**config.mk**
```make
export PLATFORM = ihp-sg13g2
export DESIGN_NAME = regfile_wb_arbiter_flat
export DESIGN_NICKNAME = d
export VERILOG_FILES = /design/src/rtl/regfile_wb_arbiter_pkg.sv /design/src/rtl/regfile_wb_arbiter_if.sv /design/src/rtl/regfile_wb_arbiter_wb_fifo.sv /design/src/rtl/regfile_wb_arbiter.sv /design/src/flat_wrapper.sv
export SDC_FILE = /design/constraint.sdc
export NUM_CORES = 1
export LEC_CHECK = 0
export ABC_CLOCK_PERIOD_IN_PS = 2290
export BUFFER_PORTS_ARGS = -buffer_cell sg13g2_buf_2
export CAP_MARGIN = 20
export CORE_ASPECT_RATIO = 1.1
export CORE_UTILIZATION = 60
export CTS_CLUSTER_DIAMETER = 150
export DETAILED_ROUTE_END_ITERATION = 6
export PLACE_DENSITY = 0.85
export SYNTH_ARGS = -nofsm -noshare
export SYNTH_HDL_FRONTEND = slang
export SYNTH_SLANG_ARGS = --single-unit
```
**constraint.sdc**
```tcl
create_clock -name clk -period 2.29 [get_ports clk]
set_clock_uncertainty 0.2 [all_clocks]
set_input_delay 0 -clock clk [delete_from_list [all_inputs] [get_ports clk]]
set_output_delay 0 -clock clk [all_outputs]
set_load 0.02 [all_outputs]
```
**src/rtl/regfile_wb_arbiter_pkg.sv**
```systemverilog
// Shared widths, the queued write entry and requester identifiers for the
// register file writeback arbiter.
package regfile_wb_arbiter_pkg;

  localparam int REG_ADDR_W = 5;
  localparam int REG_DATA_W = 32;

  typedef struct packed {
    logic [REG_ADDR_W-1:0] addr;
    logic [REG_DATA_W-1:0] data;
  } wb_entry_t;

  // Recorded in the round-robin pointer as "last granted requester".
  typedef enum logic {
    REQ_ALU = 1'b0,
    REQ_MEM = 1'b1
  } req_id_t;

endpackage

```
**src/rtl/regfile_wb_arbiter_if.sv**
```systemverilog
// Writeback bus: ALU and load handshakes, register file write port and the
// decode-stage forwarding lookup. The pipeline side is the master.
interface regfile_wb_arbiter_if #(
  parameter int DEPTH = 4
);
  import regfile_wb_arbiter_pkg::*;

  localparam int CNT_W = $clog2(DEPTH) + 1;

  logic                  alu_valid;
  logic                  alu_ready;
  logic [REG_ADDR_W-1:0] alu_addr;
  logic [REG_DATA_W-1:0] alu_data;

  logic                  mem_valid;
  logic                  mem_ready;
  logic [REG_ADDR_W-1:0] mem_addr;
  logic [REG_DATA_W-1:0] mem_data;

  logic                  rf_hold;
  logic                  rf_rw;
  logic [REG_ADDR_W-1:0] rf_addr;
  logic [REG_DATA_W-1:0] rf_data;

  logic [REG_ADDR_W-1:0] rs_addr;
  logic [REG_ADDR_W-1:0] rt_addr;
  logic                  rs_hit;
  logic                  rt_hit;
  logic [REG_DATA_W-1:0] rs_fwd;
  logic [REG_DATA_W-1:0] rt_fwd;

  logic [CNT_W-1:0]      q_count;

  modport master (
    output alu_valid, alu_addr, alu_data,
    output mem_valid, mem_addr, mem_data,
    output rf_hold, rs_addr, rt_addr,
    input  alu_ready, mem_ready,
    input  rf_rw, rf_addr, rf_data,
    input  rs_hit, rt_hit, rs_fwd, rt_fwd, q_count
  );

  modport slave (
    input  alu_valid, alu_addr, alu_data,
    input  mem_valid, mem_addr, mem_data,
    input  rf_hold, rs_addr, rt_addr,
    output alu_ready, mem_ready,
    output rf_rw, rf_addr, rf_data,
    output rs_hit, rt_hit, rs_fwd, rt_fwd, q_count
  );

endinterface

```
**src/rtl/regfile_wb_arbiter_wb_fifo.sv**
```systemverilog
// Write queue: circular storage, occupancy count, a registered head entry
// and an associative lookup returning the youngest matching entry.
module wb_fifo
  import regfile_wb_arbiter_pkg::*;
#(
  parameter int DEPTH = 4
) (
  input  logic                  clk,
  input  logic                  rst_n,
  input  logic                  push,
  input  wb_entry_t             push_entry,
  input  logic                  pop,
  output logic [$clog2(DEPTH):0] count,
  output wb_entry_t             head,
  input  logic [REG_ADDR_W-1:0] rs_addr,
  input  logic [REG_ADDR_W-1:0] rt_addr,
  output logic                  rs_hit,
  output logic                  rt_hit,
  output logic [REG_DATA_W-1:0] rs_fwd,
  output logic [REG_DATA_W-1:0] rt_fwd
);

  localparam int PTR_W = $clog2(DEPTH);
  localparam int CNT_W = PTR_W + 1;

  wb_entry_t        slots [DEPTH];
  logic [PTR_W-1:0] rd_ptr, wr_ptr, rd_next, idx;
  logic [CNT_W-1:0] cnt_q, cnt_next, remain;
  wb_entry_t        head_q, head_next;

  // Next occupancy and next head; an empty-after-pop queue takes the
  // incoming write straight into the head register, otherwise it holds.
  always_comb begin
    rd_next   = pop ? rd_ptr + PTR_W'(1) : rd_ptr;
    remain    = cnt_q - CNT_W'(pop);
    cnt_next  = remain + CNT_W'(push);
    head_next = head_q;
    if (push && remain == '0) begin
      head_next = push_entry;
    end else if (remain != '0) begin
      head_next = slots[rd_next];
    end
  end

  // Pointers, count and the registered head that drives the write port.
  always_ff @(posedge clk) begin
    if (!rst_n) begin
      rd_ptr <= '0;
      wr_ptr <= '0;
      cnt_q  <= '0;
      head_q <= '0;
    end else begin
      if (push) wr_ptr <= wr_ptr + PTR_W'(1);
      rd_ptr <= rd_next;
      cnt_q  <= cnt_next;
      head_q <= head_next;
    end
  end

  // Storage; slots outside the occupied window are never looked at.
  always_ff @(posedge clk) begin
    if (push) slots[wr_ptr] <= push_entry;
  end

  // Walk oldest to youngest so the youngest match wins; register 0 never hits.
  always_comb begin
    rs_hit = 1'b0;
    rt_hit = 1'b0;
    rs_fwd = '0;
    rt_fwd = '0;
    idx    = '0;
    for (int k = 0; k < DEPTH; k++) begin
      idx = rd_ptr + PTR_W'(k);
      if (CNT_W'(k) < cnt_q) begin
        if (rs_addr != '0 && slots[idx].addr == rs_addr) begin
          rs_hit = 1'b1;
          rs_fwd = slots[idx].data;
        end
        if (rt_addr != '0 && slots[idx].addr == rt_addr) begin
          rt_hit = 1'b1;
          rt_fwd = slots[idx].data;
        end
      end
    end
  end

  assign count = cnt_q;
  assign head  = head_q;

endmodule

```
**src/rtl/regfile_wb_arbiter.sv**
```systemverilog
// Round-robin arbiter merging ALU and load writebacks into one register
// file write port through a small write queue with forwarding lookup.
module regfile_wb_arbiter
  import regfile_wb_arbiter_pkg::*;
#(
  parameter int DEPTH     = 4,
  parameter bit DROP_ZERO = 1'b1
) (
  input  logic                 clk,
  input  logic                 rst_n,
  regfile_wb_arbiter_if.slave  bus
);

  localparam int CNT_W = $clog2(DEPTH) + 1;

  logic [CNT_W-1:0]      count;
  logic                  full;
  logic                  alu_ready, mem_ready;
  logic                  alu_fire, mem_fire;
  logic                  push, pop;
  wb_entry_t             push_entry, head;
  req_id_t               last_grant;
  logic                  rs_hit, rt_hit;
  logic [REG_DATA_W-1:0] rs_fwd, rt_fwd;

  // Handshake: with both valid, the requester not granted last wins; a lone
  // valid always wins. Ready never depends on the requester's own valid.
  always_comb begin
    full      = (count == CNT_W'(DEPTH));
    alu_ready = rst_n && !full && (!bus.mem_valid || last_grant == REQ_MEM);
    mem_ready = rst_n && !full && (!bus.alu_valid || last_grant == REQ_ALU);
    alu_fire  = bus.alu_valid && alu_ready;
    mem_fire  = bus.mem_valid && mem_ready;
    push_entry.addr = mem_fire ? bus.mem_addr : bus.alu_addr;
    push_entry.data = mem_fire ? bus.mem_data : bus.alu_data;
    push = (alu_fire || mem_fire) && !(DROP_ZERO && push_entry.addr == '0);
    pop  = rst_n && (count != '0) && !bus.rf_hold;
  end

  // Round-robin pointer; discarded r0 writes leave it untouched.
  always_ff @(posedge clk) begin
    if (!rst_n) begin
      last_grant <= REQ_ALU;
    end else if (push) begin
      last_grant <= mem_fire ? REQ_MEM : REQ_ALU;
    end
  end

  wb_fifo #(
    .DEPTH(DEPTH)
  ) u_fifo (
    .clk        (clk),
    .rst_n      (rst_n),
    .push       (push),
    .push_entry (push_entry),
    .pop        (pop),
    .count      (count),
    .head       (head),
    .rs_addr    (bus.rs_addr),
    .rt_addr    (bus.rt_addr),
    .rs_hit     (rs_hit),
    .rt_hit     (rt_hit),
    .rs_fwd     (rs_fwd),
    .rt_fwd     (rt_fwd)
  );

  assign bus.alu_ready = alu_ready;
  assign bus.mem_ready = mem_ready;
  assign bus.rf_rw     = pop;
  assign bus.rf_addr   = head.addr;
  assign bus.rf_data   = head.data;
  assign bus.q_count   = count;
  assign bus.rs_hit    = rst_n && rs_hit;
  assign bus.rt_hit    = rst_n && rt_hit;
  assign bus.rs_fwd    = rst_n ? rs_fwd : '0;
  assign bus.rt_fwd    = rst_n ? rt_fwd : '0;

endmodule

```
**src/flat_wrapper.sv**
```systemverilog
// flat-port wrapper written by rule: the top's interface ports become plain ports
module regfile_wb_arbiter_flat import regfile_wb_arbiter_pkg::*;
#(
  parameter int DEPTH     = 4,
  parameter bit DROP_ZERO = 1'b1
)
  (clk, rst_n, bus_alu_valid, bus_alu_addr, bus_alu_data, bus_mem_valid, bus_mem_addr, bus_mem_data, bus_rf_hold, bus_rs_addr, bus_rt_addr, bus_alu_ready, bus_mem_ready, bus_rf_rw, bus_rf_addr, bus_rf_data, bus_rs_hit, bus_rt_hit, bus_rs_fwd, bus_rt_fwd, bus_q_count);
  regfile_wb_arbiter_if #(.DEPTH(DEPTH)) bus_i ();
  input  logic clk;
  input  logic rst_n;
  input wire logic [$bits(bus_i.alu_valid)-1:0] bus_alu_valid;
  input wire logic [$bits(bus_i.alu_addr)-1:0] bus_alu_addr;
  input wire logic [$bits(bus_i.alu_data)-1:0] bus_alu_data;
  input wire logic [$bits(bus_i.mem_valid)-1:0] bus_mem_valid;
  input wire logic [$bits(bus_i.mem_addr)-1:0] bus_mem_addr;
  input wire logic [$bits(bus_i.mem_data)-1:0] bus_mem_data;
  input wire logic [$bits(bus_i.rf_hold)-1:0] bus_rf_hold;
  input wire logic [$bits(bus_i.rs_addr)-1:0] bus_rs_addr;
  input wire logic [$bits(bus_i.rt_addr)-1:0] bus_rt_addr;
  output wire logic [$bits(bus_i.alu_ready)-1:0] bus_alu_ready;
  output wire logic [$bits(bus_i.mem_ready)-1:0] bus_mem_ready;
  output wire logic [$bits(bus_i.rf_rw)-1:0] bus_rf_rw;
  output wire logic [$bits(bus_i.rf_addr)-1:0] bus_rf_addr;
  output wire logic [$bits(bus_i.rf_data)-1:0] bus_rf_data;
  output wire logic [$bits(bus_i.rs_hit)-1:0] bus_rs_hit;
  output wire logic [$bits(bus_i.rt_hit)-1:0] bus_rt_hit;
  output wire logic [$bits(bus_i.rs_fwd)-1:0] bus_rs_fwd;
  output wire logic [$bits(bus_i.rt_fwd)-1:0] bus_rt_fwd;
  output wire logic [$bits(bus_i.q_count)-1:0] bus_q_count;
  assign bus_i.alu_valid = bus_alu_valid;
  assign bus_i.alu_addr = bus_alu_addr;
  assign bus_i.alu_data = bus_alu_data;
  assign bus_i.mem_valid = bus_mem_valid;
  assign bus_i.mem_addr = bus_mem_addr;
  assign bus_i.mem_data = bus_mem_data;
  assign bus_i.rf_hold = bus_rf_hold;
  assign bus_i.rs_addr = bus_rs_addr;
  assign bus_i.rt_addr = bus_rt_addr;
  assign bus_alu_ready = bus_i.alu_ready;
  assign bus_mem_ready = bus_i.mem_ready;
  assign bus_rf_rw = bus_i.rf_rw;
  assign bus_rf_addr = bus_i.rf_addr;
  assign bus_rf_data = bus_i.rf_data;
  assign bus_rs_hit = bus_i.rs_hit;
  assign bus_rt_hit = bus_i.rt_hit;
  assign bus_rs_fwd = bus_i.rs_fwd;
  assign bus_rt_fwd = bus_i.rt_fwd;
  assign bus_q_count = bus_i.q_count;
  regfile_wb_arbiter #(.DEPTH(DEPTH), .DROP_ZERO(DROP_ZERO)) u_core (.clk(clk), .rst_n(rst_n), .bus(bus_i));
endmodule
```
## Yosys cells after proc, flatten, opt, wreduce, memory -nomap -nowiden

Memories as Yosys holds them, arrays and structs flattened. A register that Yosys moved wholly into a read port is not among the register bits.
Index checks and enable logic that the tools add are counted.

| storage, ports and cells | value |
|---|---|
| register bits | 45 |
| bits in latches | 0 |
| memory bits (writable) | 148 |
| bits in read-only memories | 0 |
| input port bits | 89 |
| output and inout bits | 109 |
| logic and storage cells | 104 |
| memories | 1 |

Memory list:

| name | depth | width | read ports | clocked after memory_dff | write ports | line | source |
|---|---|---|---|---|---|---|---|
| u_core.u_fifo.slots | 4 | 37 | 5 | 1 | 1 | regfile_wb_arbiter_wb_fifo.sv:26 | `wb_entry_t slots [DEPTH];` |

| operators by class | value |
|---|---|
| add/subtract/negate cells | 6 |
| multiply operators | 0 |
| div/mod/pow operators | 0 |
| magnitude comparators | 4 |
| equal/unequal tests | 9 |
| shift operators | 0 |
| mux-type cells | 43 |
| bitwise logic cells | 1 |
| reduce and logical (&&, ||, !) cells | 34 |

Operators with widths:

| cell | number |
|---|---|
| 32-bit 2-to-1 mux | 19 |
| 37-bit 2-to-1 mux | 2 |
| 5-bit == test | 8 |
| 1-bit logical AND | 19 |
| 1-bit 2-to-1 mux | 19 |
| 5-bit nonzero test | 2 |
| 1-bit by 3-bit < comparator with 1-bit output (first input constant) | 2 |
| 2-bit by 3-bit < comparator with 1-bit output (first input constant) | 2 |
| 3-bit nonzero test | 2 |
| 1-bit logical NOT | 5 |
| 5-bit logical NOT | 1 |
| 5-bit 2-to-1 mux | 1 |
| 2-bit by 1-bit adder with 2-bit output (second input constant) | 2 |
| 2-bit adder (second input constant) | 2 |
| 2-bit 2-to-1 mux | 2 |
| 3-bit by 1-bit adder with 3-bit output | 1 |
| 3-bit == test (second input constant) | 1 |
| 3-bit logical NOT | 1 |
| 1-bit logical OR | 3 |
| 3-bit by 1-bit subtractor with 3-bit output | 1 |
| 2-bit nonzero test | 1 |
| 1-bit NOT | 1 |

## Depth between registers and ports, before layout

Gate-level depths: netlist of the first run.

| logic depth | value |
|---|---|
| depth in word-level cells | 11 |
| depth in mapped cells | 13 |

## Modules after synthesis

A second synthesis of the first run with hierarchy kept.

| unflattened totals | value |
|---|---|
| cells, all modules | 2224 |
| area, all modules | 34005.4 um^2 |

Modules (own cells, without submodules):

| module | times used | cells each | area an instance (um^2) | sequential area each (um^2) |
|---|---|---|---|---|
| wb_fifo | 1 | 2083 | 32225.5 | 9405.8 |
| regfile_wb_arbiter | 1 | 141 | 1779.9 | 49.0 |

## Worst setup path after synthesis of the first run

OpenSTA, ideal clock, no wires.

| path | value |
|---|---|
| path type | flip-flop to flip-flop |
| from | register u_core.u_fifo.cnt_q[2], in the netlist u_core.u_fifo.count[2] |
| to | memory u_core.u_fifo.slots[1][10] (netlist bit) |
| setup time | 0.122 ns |
| arrival | 1.489 ns |
| required time | 1.968 ns |
| slack | 0.479 ns |
| stages on the path, launching flop included | 13 |
| path buffers | 5 |
| cell sequence | dfrbpq_1 -> buf_8 -> nor2b_1 -> a221oi_1 -> buf_2 -> and4_1 -> nor4_2 -> buf_8 -> nand2_2 -> nor2_2 -> buf_8 -> buf_16 -> mux2_1 |

| on the way | value |
|---|---|
| longest elaborated chain between the ends | 11 |
| elaborated cells on any way between the ends | 15 |
| classes of those cells | eq/ne (1); mux (4); reduce/logical (10) |

Ends and longest elaborated chain:

| what | line | source |
|---|---|---|
| start, declared | regfile_wb_arbiter_wb_fifo.sv:28 | `logic [CNT_W-1:0] cnt_q, cnt_next, remain;` |
| start signal, assigned | regfile_wb_arbiter_wb_fifo.sv:55 | `cnt_q <= cnt_next;` |
| 3-bit == test * | regfile_wb_arbiter.sv:29 | `full = (count == CNT_W'(DEPTH));` |
| 1-bit logical NOT * | regfile_wb_arbiter.sv:31 | `mem_ready = rst_n && !full && (!bus.alu_valid \|\| last_grant == REQ_ALU);` |
| 1-bit logical AND * (2 in a row) | regfile_wb_arbiter.sv:31 |  |
| named net bus_mem_ready | flat_wrapper.sv:21 | `output wire logic [$bits(bus_i.mem_ready)-1:0] bus_mem_ready;` |
| 1-bit logical AND * | regfile_wb_arbiter.sv:33 | `mem_fire = bus.mem_valid && mem_ready;` |
| 5-bit 2-to-1 mux | regfile_wb_arbiter.sv:34 | `push_entry.addr = mem_fire ? bus.mem_addr : bus.alu_addr;` |
| 5-bit logical NOT | regfile_wb_arbiter.sv:36 | `push = (alu_fire \|\| mem_fire) && !(DROP_ZERO && push_entry.addr == '0);` |
| 1-bit logical NOT | regfile_wb_arbiter.sv:36 |  |
| 1-bit logical AND | regfile_wb_arbiter.sv:36 |  |
| 1-bit 2-to-1 mux | regfile_wb_arbiter_wb_fifo.sv:62 | `if (push) slots[wr_ptr] <= push_entry;` |
| 1-bit 2-to-1 mux (not written as such) | regfile_wb_arbiter_wb_fifo.sv:62 |  |
| end, declared | regfile_wb_arbiter_wb_fifo.sv:26 |  |

Mark *: on every way through the listed nets, which the timed path passes. The rest lies on a longest branch.

## Worst setup path after layout of the first run

| path | value |
|---|---|
| from | register u_core.u_fifo.rd_ptr[0] |
| to | output bus_rs_fwd[30] |

| on the way | value |
|---|---|
| longest elaborated chain between the ends | 11 |
| elaborated cells on any way between the ends | 17 |
| classes of those cells | add/sub (3); eq/ne (3); mux (7); reduce/logical (3); memory (1) |

Ends and longest elaborated chain:

| what | line | source |
|---|---|---|
| start, declared | regfile_wb_arbiter_wb_fifo.sv:27 | `logic [PTR_W-1:0] rd_ptr, wr_ptr, rd_next, idx;` |
| start signal, assigned | regfile_wb_arbiter_wb_fifo.sv:54 | `rd_ptr <= rd_next;` |
| 2-bit by 1-bit adder with 2-bit output | regfile_wb_arbiter_wb_fifo.sv:73 | `idx = rd_ptr + PTR_W'(k);` |
| memory 4 x 37 bit * | - |  |
| 5-bit == test | regfile_wb_arbiter_wb_fifo.sv:75 | `if (rs_addr != '0 && slots[idx].addr == rs_addr) begin` |
| 1-bit logical AND | regfile_wb_arbiter_wb_fifo.sv:75 |  |
| 32-bit 2-to-1 mux | regfile_wb_arbiter_wb_fifo.sv:75 |  |
| 32-bit 2-to-1 mux | regfile_wb_arbiter_wb_fifo.sv:74 | `if (CNT_W'(k) < cnt_q) begin` |
| 32-bit 2-to-1 mux | regfile_wb_arbiter_wb_fifo.sv:75 |  |
| 32-bit 2-to-1 mux | regfile_wb_arbiter_wb_fifo.sv:74 |  |
| 32-bit 2-to-1 mux | regfile_wb_arbiter_wb_fifo.sv:75 |  |
| 32-bit 2-to-1 mux * | regfile_wb_arbiter_wb_fifo.sv:74 |  |
| 32-bit 2-to-1 mux * | regfile_wb_arbiter.sv:75 | `assign bus.rs_fwd = rst_n ? rs_fwd : '0;` |
| end, declared | flat_wrapper.sv:27 | `output wire logic [$bits(bus_i.rs_fwd)-1:0] bus_rs_fwd;` |

Every way passes the cells marked *; elsewhere a longest branch is shown, timed or not.

==> flow_summary.toml, run 1 <==
[layout]
final_common_cell = "mux2_1"
area_delta_synth_final_pct = 24.1
utilization_pct = 75.8
fillers = 1892
layout_common_cells = "mux2_1 (453), buf_2 (235), nand2_1 (200), tiehi (193), dfrbpq_1 (191)"
drive_gt1_share_pct = 17.8
design_area_um2 = 38400
num_antenna_cells = 0
nets = 2590

[cts]
cts.sinks = 193
htreeDepth = 5
cts-root-buf = "buf_8"
tritoncts = "done"
cts_made_buffers = 49
clk_latency_ps = 390
clk_path_buf_depth = 3
path_clk_slew_ps = 30

[placed_design]
dp_slack_ps = 7.96
placed_cell_area_um2 = 33200
globalplace.congestion = 0.570
io_buffers = 197
dp_hpwl_um = 57400

[sta]
hold_viol = 0
period_share_pct = 112
setup_ws_ps = -285
slew_violations = 0
setup_viol = 66
slew_headroom_pct = 73.2
worst_slew_pin_slew_ps = 673
fmax_ghz = 0.388
rsz0062_at_grt = "yes"
drv_fanout = 1
min_period_ps = 2570

[route]
drtIter0Drc = 1803
num_vias = 17486
drc = 0
wl_metal3_um = 32900
wirelength_um = 85700
antenna_left = 0
wl_per_cell_um = 34.3
firstDrtPassIters = 7
wirelength_metal2_um = 41500
via_per_inst = 6.99
route.metal4.wl_um = 11100

[power]
p_leak_uw = 1.15
ir_drop_uv = 11000
p_per_area_nw_per_um2 = 357

[yosys]
yosys.cell_types.count = 38
synth_seq_area_share_pct = 30.6
syn-instance-count = 1876
synth.ff_latch_count = 193
yosysWarnings = 1
synthFlopType = "dfrbpq_1"
netlist_area_um2 = 30900
syn_avg_cell_area_um2 = 16.5

[floorplanning]
dieArea_um2 = 68700
row_count = 62
die_h_um = 273
nWellTaps = 0
coreArea_um2 = 50600
initial_core_util_pct = 61.1
ios = 198
die_x_um = 251

[global_route]
grtUsagemetal3_pct = 21.0
antenna_found_initial = 0
grt_pass1_vias = 16210
use_metal4_pct = 2.39
grt_max_degree = 17
grt-ovfl-total = 0
metal2_usage_pct = 39.0
grt_usage_pct = 15.1
top_usage_layer = "Metal2"
grt_pass1_wl_um = 120000

[hold_path]
min-delay-path-class = "in -> reg"
hold_depth = 4

[outcome]
violations = "fanout limit, setup timing"
status = "finished with violations"

[setup_path]
worst-setup-path-type = "reg -> out"
worst_ep_arrival_time_ps = 2370
worst-r2r-cell-count = 11
cp_max_fo = 8
slowest_stage = "dfrbpq_2"
cpPeakStageDelay_ps = 240
worst_setup_path_start_kind = "register"
cp-end-kind = "output port"
worstPathCellList = "buf_8, buf_8, mux4_1, xnor2_1, nand2_1, a221oi_1, buf_4, buf_16, buf_8, a22oi_1, o21ai_1, a21o_1, buf_8"
worst_ep_required_time_ps = 2090
path_common_cell = "buf_8"

[run]
cap_violations = 0
report_power, final:
part	switching, uW	internal [uW]
registers	696	5800
clock network	1140	2080
logic	1830	2160
worst paths after layout:
| kind | end | from | slack (ps) |
|---|---|---|---|
| max | bus_rs_fwd[30] | u_core.u_fifo.rd_ptr[0] | -280 |
| min | u_core.u_fifo.slots[2][14] | bus_mem_data[14] | 5 |
| max reg2reg | u_core.u_fifo.head[8] | u_core.u_fifo.count[1] | 60 |
| min reg2reg | u_core.u_fifo.slots[1][21] | u_core.u_fifo.slots[1][21] | 140 |
timing repair:
item                                    CTS  global route
endpoints found under the setup margin   66           170
gates resized for setup                 170            57
pin swaps                                54            56
hold buffers                             81            14
setup buffers                            59            48
hold endpoints to repair                191            70
per-layer routing:
layer	up-vias	part of all wire, %
Metal5	-	0.29
Metal4	42	13
Metal3	1520	38
Metal2	8130	48
Metal1	7794	-
cells in the mapped netlist (all sizes together) (22+ instances only):
master / count / area share, %
nor2: 105 / 2.5
buf: 242 / 10
nand3: 22 / 0.65
inv: 57 / 1.0
a221oi: 40 / 1.9
xnor2: 36 / 1.7
a21o: 60 / 2.5
nand2: 208 / 4.9
mux4: 28 / 3.4
a22oi: 60 / 2.1
o21ai: 75 / 2.2
mux2: 461 / 27
nor2b: 36 / 1.1
a21oi: 140 / 4.1
nand2b: 38 / 1.1
dfrbpq: 193 / 31
metrics by stage:
step / hold slack, ps / TNS, ps / cells / power (uW)
floorplan: -41.7 / 0 / 2068 / 9060
global placement: 44.4 / 0 / 2281 / 9620
detailed placement: 55.9 / 0 / 2281 / 9810
CTS: 122 / -5710 / 2468 / 13300
global route: 8.71 / -21820 / 2500 / 14200
finish: 4.92 / -13440 / 2500 / 13700
flip-flops by register name, indices dropped and copies added, names as in the netlist:
register,cells
u_core.u_fifo.slots,148
u_core.u_fifo.head,37
u_core.u_fifo.rd_ptr,2
u_core.last_grant,1
u_core.u_fifo.count,3
u_core.u_fifo.wr_ptr,2
layout make-up:
class                   count  area [um^2]  share of cell area (%)
clock buffers              49         1500                    3.92
clock inverters             1         5.44                  0.0142
inverters                  57          314                   0.818
multi-input cells        1383        18000                    46.9
flip-flops and latches    193         9460                    24.6
tie cells                 193         1400                    3.65
repair buffers            624         7700                    20.1
worst max-delay path, delay by kind of cell, from the launching register on:
kind	cells	cell delay, ps
AO/OA/AOI/OAI	4	530
flip-flops	1	240
AND/OR/NAND/NOR	1	120
XOR/XNOR	1	130
buffers and inverters	6	710
multiplexers	1	230
kinds of logic after synthesis:
| group | Yosys count | share of synthesized area [%] |
|---|---|---|
| XOR/XNOR | 43 | 2.02 |
| AND/OR/NAND/NOR | 476 | 12.7 |
| other | 1 | 0.0235 |
| buffers and inverters | 299 | 11.4 |
| multiplexers | 489 | 30.5 |
| flip-flops | 193 | 30.6 |
| AO/OA/AOI/OAI | 375 | 12.8 |
No activity file was read; power rests on OpenSTA's default activity.
==> run 2, diff against run 1 <==
--- a/config.mk
+++ b/config.mk
@@ -9,10 +9,10 @@
 export BUFFER_PORTS_ARGS = -buffer_cell sg13g2_buf_2
 export CAP_MARGIN = 20
 export CORE_ASPECT_RATIO = 1.1
-export CORE_UTILIZATION = 60
+export CORE_UTILIZATION = 50
 export CTS_CLUSTER_DIAMETER = 150
 export DETAILED_ROUTE_END_ITERATION = 6
-export PLACE_DENSITY = 0.85
+export PLACE_DENSITY = 0.73
 export SYNTH_ARGS = -nofsm -noshare
 export SYNTH_HDL_FRONTEND = slang
 export SYNTH_SLANG_ARGS = --single-unit
==> flow_summary.toml, run 2 (synthesized netlist as in run 1, its figures left out) <==
[layout]
num_antenna_cells = 0
area_delta_synth_final_pct = 21.0
largest_register = "u_core.u_fifo.slots"
layout_common_cells = "mux2_1 (455), buf_2 (252), nand2_1 (205), tiehi (193), dfrbpq_1 (191)"
utilization_pct = 61.5
drive_gt1_share_pct = 17.8
nets = 2525
fillers = 3105
largest_reg_flops = 148
final_common_cell = "mux2_1"

[cts]
clk_latency_ps = 380
htreeDepth = 5
path_clk_slew_ps = 30
cts_made_buffers = 49
cts.sinks = 193
cts-root-buf = "buf_8"
tritoncts = "done"
clk_path_buf_depth = 3

[setup_path]
crit_cells = 14
worst_ep_arrival_time_ps = 2320
critical_path_buf_inv_count = 7
cp-end-kind = "output port"
path_common_cell = "buf_16"
worstPathCellList = "buf_16, buf_16, buf_16, mux2_2, xnor2_1, buf_1, nand3_1, a221oi_1, o21ai_1, buf_8, buf_2, o21ai_1, a21o_1, buf_8"
slowest_stage = "a221oi_1"
cp_max_fo = 6
worst-r2r-cell-count = 10
worst-setup-path-type = "reg -> out"
worst_setup_path_start_kind = "register"
worst_path_dominant_cell_family = "buffers and inverters"
worst_ep_required_time_ps = 2090
cpPeakStageDelay_ps = 250

[power]
p_per_area_nw_per_um2 = 355
power.internal_uw = 9920
p_switching_uw = 3370
ir_drop_uv = 9330
combPwrFrac_pct = 27.4
p_leak_uw = 1.75
switching_share_pct = 25.4
pwr-share-clk_pct = 23.9
seqPwrFrac_pct = 48.7

[route]
drc = 0
wirelength_um = 74700
num_vias = 15520
wl_metal3_um = 31400
wirelength_metal2_um = 38500
via_per_inst = 6.37
drtIter0Drc = 1258
firstDrtPassIters = 5
antenna_left = 0
route.metal4.wl_um = 4790
wl_per_cell_um = 30.7

[global_route]
grt_usage_pct = 12.0
grt_pass1_vias = 15456
antenna_found_initial = 0
grt_pass1_wl_um = 114000
grt-ovfl-total = 0
grt_max_degree = 17

[sta]
worst_slew_pin_slew_ps = 456
fmax_ghz = 0.396
setup_viol = 66
setup_ws_ps = -233
hold_viol = 0
rsz0062_at_grt = "yes"
min_period_ps = 2520
drv_fanout = 1
slew_headroom_pct = 81.8
period_share_pct = 110
slew_violations = 0

[placed_design]
io_buffers = 197
dp_hpwl_um = 57800
globalplace.congestion = 0.547
dp_slack_ps = -224

[floorplanning]
die_h_um = 296
coreArea_um2 = 60800
die_x_um = 272
nWellTaps = 0
dieArea_um2 = 80500
row_count = 68
ios = 198
initial_core_util_pct = 50.8

[hold_path]
min-delay-path-class = "in -> reg"
hold_depth = 4

[outcome]
status = "finished with violations"
violations = "fanout limit, setup timing"

[run]
cap_violations = 0
run 2: tightest hold or removal path: stages:
cell	delay, ps
dlygate4sd3_1	360
buf_2	100
inv_1	120
a21oi_1	60
run 2: worst paths after layout:
| check | slack (ps) | from | end |
|---|---|---|---|
| hold reg to reg | 120 | u_core.u_fifo.count[2] | u_core.u_fifo.count[2] |
| setup / recovery | -230 | u_core.u_fifo.rd_ptr[0] | bus_rs_fwd[27] |
| setup reg to reg | 160 | u_core.u_fifo.count[1] | u_core.u_fifo.head[32] |
| hold / removal | 90 | rst_n | u_core.u_fifo.count[1] |
run 2: cell type report:
type,count,area (um^2),share of cell area [%]
Multi-Input combinational cell,1383,18000,48.1
Sequential cell,193,9460,25.3
Timing Repair Buffer,559,6740,18.0
Clock buffer,49,1500,4.02
Tie cell,193,1400,3.74
Inverter,57,314,0.839
Clock inverter,1,5.44,0.0145
run 2: timing repair:
item                       CTS  global route
pin swaps                   34            41
resized for setup          157            33
hold buffers                80            14
setup endpoints to repair   66           185
setup buffers               28             9
hold endpoints to repair   193            70
run 2: stage by stage:
stage / setup TNS, ps / cells / area, um^2 / total power [uW] / hold WS, ps
2_1_floorplan: 0 / 2068 / 32300 / 9060 / -41.7
5_1_grt: -19960 / 2435 / 37400 / 13900 / 73.2
3_5_place_dp: -8950 / 2274 / 33100 / 9850 / 52.5
6_report: -11150 / 2435 / 37400 / 13300 / 88.1
3_3_place_gp: 0 / 2272 / 33100 / 9680 / 40.3
4_1_cts: -9660 / 2429 / 37200 / 13200 / 44.8
run 2: power by group through the flow:
stage	combinational (uW)	sequential (uW)	clock, uW
after CTS	3580	6460	3180
after global routing	3950	6580	3350
final	3640	6470	3170
after global placement	3240	6440	0
after floorplan	2860	6190	0
after detailed placement	3340	6500	0
run 2: per-layer routing:
metal	share of wire [%]	vias to the layer above	global-route usage [%]
Metal5	0.043	-	0
Metal4	6.4	10	0.886
Metal3	42	652	18.2
Metal2	52	7201	29.8
Metal1	-	7657	-
==> run 3, diff against run 2 <==
--- a/config.mk
+++ b/config.mk
@@ -6,13 +6,13 @@
 export NUM_CORES = 1
 export LEC_CHECK = 0
 export ABC_CLOCK_PERIOD_IN_PS = 2290
-export BUFFER_PORTS_ARGS = -buffer_cell sg13g2_buf_2
 export CAP_MARGIN = 20
 export CORE_ASPECT_RATIO = 1.1
 export CORE_UTILIZATION = 50
 export CTS_CLUSTER_DIAMETER = 150
 export DETAILED_ROUTE_END_ITERATION = 6
-export PLACE_DENSITY = 0.73
+export DONT_BUFFER_PORTS = 1
+export PLACE_DENSITY = 0.69
 export SYNTH_ARGS = -nofsm -noshare
 export SYNTH_HDL_FRONTEND = slang
 export SYNTH_SLANG_ARGS = --single-unit
==> constraint.sdc (replaced) <==
create_clock -name clk -period 2.29 [get_ports clk]
set_clock_uncertainty 0.2 [all_clocks]
set_input_delay 0.1145 -clock clk [delete_from_list [all_inputs] [get_ports clk]]
set_output_delay 0.1145 -clock clk [all_outputs]
set_load 0.02 [all_outputs]
==> flow_summary.toml, run 3 (synthesized netlist as in run 1, its figures left out) <==
[floorplanning]
die_x_um = 272
coreArea_um2 = 60800
die_h_um = 296
row_count = 68
ios = 198
dieArea_um2 = 80500
nWellTaps = 0
initial_core_util_pct = 50.8

[cts]
cts.sinks = 193
htreeDepth = 5
tritoncts = "done"
clk_path_buf_depth = 3
cts_made_buffers = 49
cts-root-buf = "buf_8"
path_clk_slew_ps = 30
clk_latency_ps = 380

[hold_path]
min-delay-path-class = "in -> reg"

[placed_design]
dp_slack_ps = -31.9
place_inst = 2120
io_buffers = 0
dp_hpwl_um = 57400
globalplace.congestion = 0.519

[run]
cap_violations = 0

[power]
p_per_area_nw_per_um2 = 364
p_switching_uw = 3370
power.internal_uw = 9930
pwr-share-clk_pct = 24.2
ir_drop_uv = 6770
switching_share_pct = 25.4
seqPwrFrac_pct = 48.9
p_leak_uw = 1.82
combPwrFrac_pct = 26.9

[setup_path]
cpPeakStageDelay_ps = 260
worst_path_dominant_cell_family = "compound AO/OA/AOI/OAI gates"
cp_max_fo = 7
worst-setup-path-type = "reg -> out"
worstPathCellList = "buf_8, buf_16, mux2_2, buf_1, xnor2_1, nand3_1, a221oi_1, o21ai_1, buf_8, buf_16, buf_16, o21ai_1, a21o_2"
critical_path_buf_inv_count = 6
cp-end-kind = "output port"
worst_ep_arrival_time_ps = 2250
worst_ep_required_time_ps = 1980
slowest_stage = "a221oi_1"
worst_setup_path_start_kind = "register"
path_common_cell = "buf_16"

[route]
antenna_left = 0
wl_per_cell_um = 32.9
num_vias = 15164
drtIter0Drc = 969
drc = 0
firstDrtPassIters = 4
via_per_inst = 6.58
wirelength_um = 75800

[global_route]
grt_pass1_wl_um = 112000
antenna_found_initial = 0
grt_usage_pct = 11.9
grt-ovfl-total = 0
grt_pass1_vias = 15053
grt_max_degree = 37

[sta]
fmax_ghz = 0.389
slew_headroom_pct = 78.6
period_share_pct = 112
hold_viol = 0
tns_ps = -13010
whs_ps = 56.8
worst_slew_pin_slew_ps = 536
setup_ws_ps = -278
setup_viol = 66
slew_violations = 0
drv_fanout = 1
min_period_ps = 2570
rsz0062_at_grt = "yes"

[layout]
num_antenna_cells = 0
largest_register = "u_core.u_fifo.slots"
utilization_pct = 60.0
area_delta_synth_final_pct = 18.1
drive_gt1_share_pct = 13.6
nets = 2394
layout_common_cells = "mux2_1 (454), nand2_1 (205), tiehi (193), dfrbpq_1 (190), buf_1 (144)"
largest_reg_flops = 148
final_common_cell = "mux2_1"
fin_cells = 2304

[outcome]
violations = "fanout limit, setup timing"
status = "finished with violations"
run 3: worst paths after layout:
path	from	end	slack (ps)	cells past startpoint
max	u_core.u_fifo.rd_ptr[0]	bus_rs_fwd[4]	-280	13
min reg2reg	u_core.u_fifo.slots[0][27]	u_core.u_fifo.slots[0][27]	140	1
max reg2reg	u_core.u_fifo.count[2]	u_core.u_fifo.head[20]	110	11
min	bus_mem_addr[1]	u_core.u_fifo.wr_ptr[1]	60	7
run 3: area by class of cell:
cell class                      count  area, um^2
Inverter                           57         314
Fill cell                        3048       24300
Timing Repair Buffer              428        5820
Clock buffer                       49        1500
Clock inverter                      1        5.44
Multi-Input combinational cell   1383       18000
Sequential cell                   193        9460
Tie cell                          193        1400
run 3: per-stage QoR:
step | power, uW | area (um^2)
after floorplan | 9060 | 32300
after global placement | 9580 | 31900
after detailed placement | 9710 | 31900
after CTS | 13100 | 35700
after global routing | 13900 | 36500
final | 13300 | 36500
run 3: per-layer routing:
layer | global-route usage (%) | part of all wire (%) | routed length, um
Metal4 | 1.20 | 6.6 | 4990
Metal2 | 29.5 | 51 | 39000
Metal5 | 0 | 0.19 | 142
Metal3 | 18.2 | 42 | 31700
run 3: repair_timing:
item                                    in CTS  in global routing
resized for setup                          148                 63
hold buffers                                79                  0
endpoints found under the hold margin      193                  0
endpoints found under the setup margin     106                 94
setup buffers                               32                 30
pin swaps                                   51                 63
run 3: power groups by stage:
stage,Clock (uW),Sequential [uW],Combinational (uW)
final,3220,6510,3580
after global routing,3390,6610,3850
after CTS,3260,6500,3400
after detailed placement,0,6540,3180
after global placement,0,6480,3100
after floorplan,0,6190,2860
run 3: worst register-to-register path, delay by kind of cell, from the launching register on:
| family | cells | stage delay [ps] |
|---|---|---|
| simple gates | 2 | 220 |
| flops | 1 | 210 |
| mux | 2 | 260 |
| buf+inv | 5 | 880 |
| compound gates | 2 | 300 |
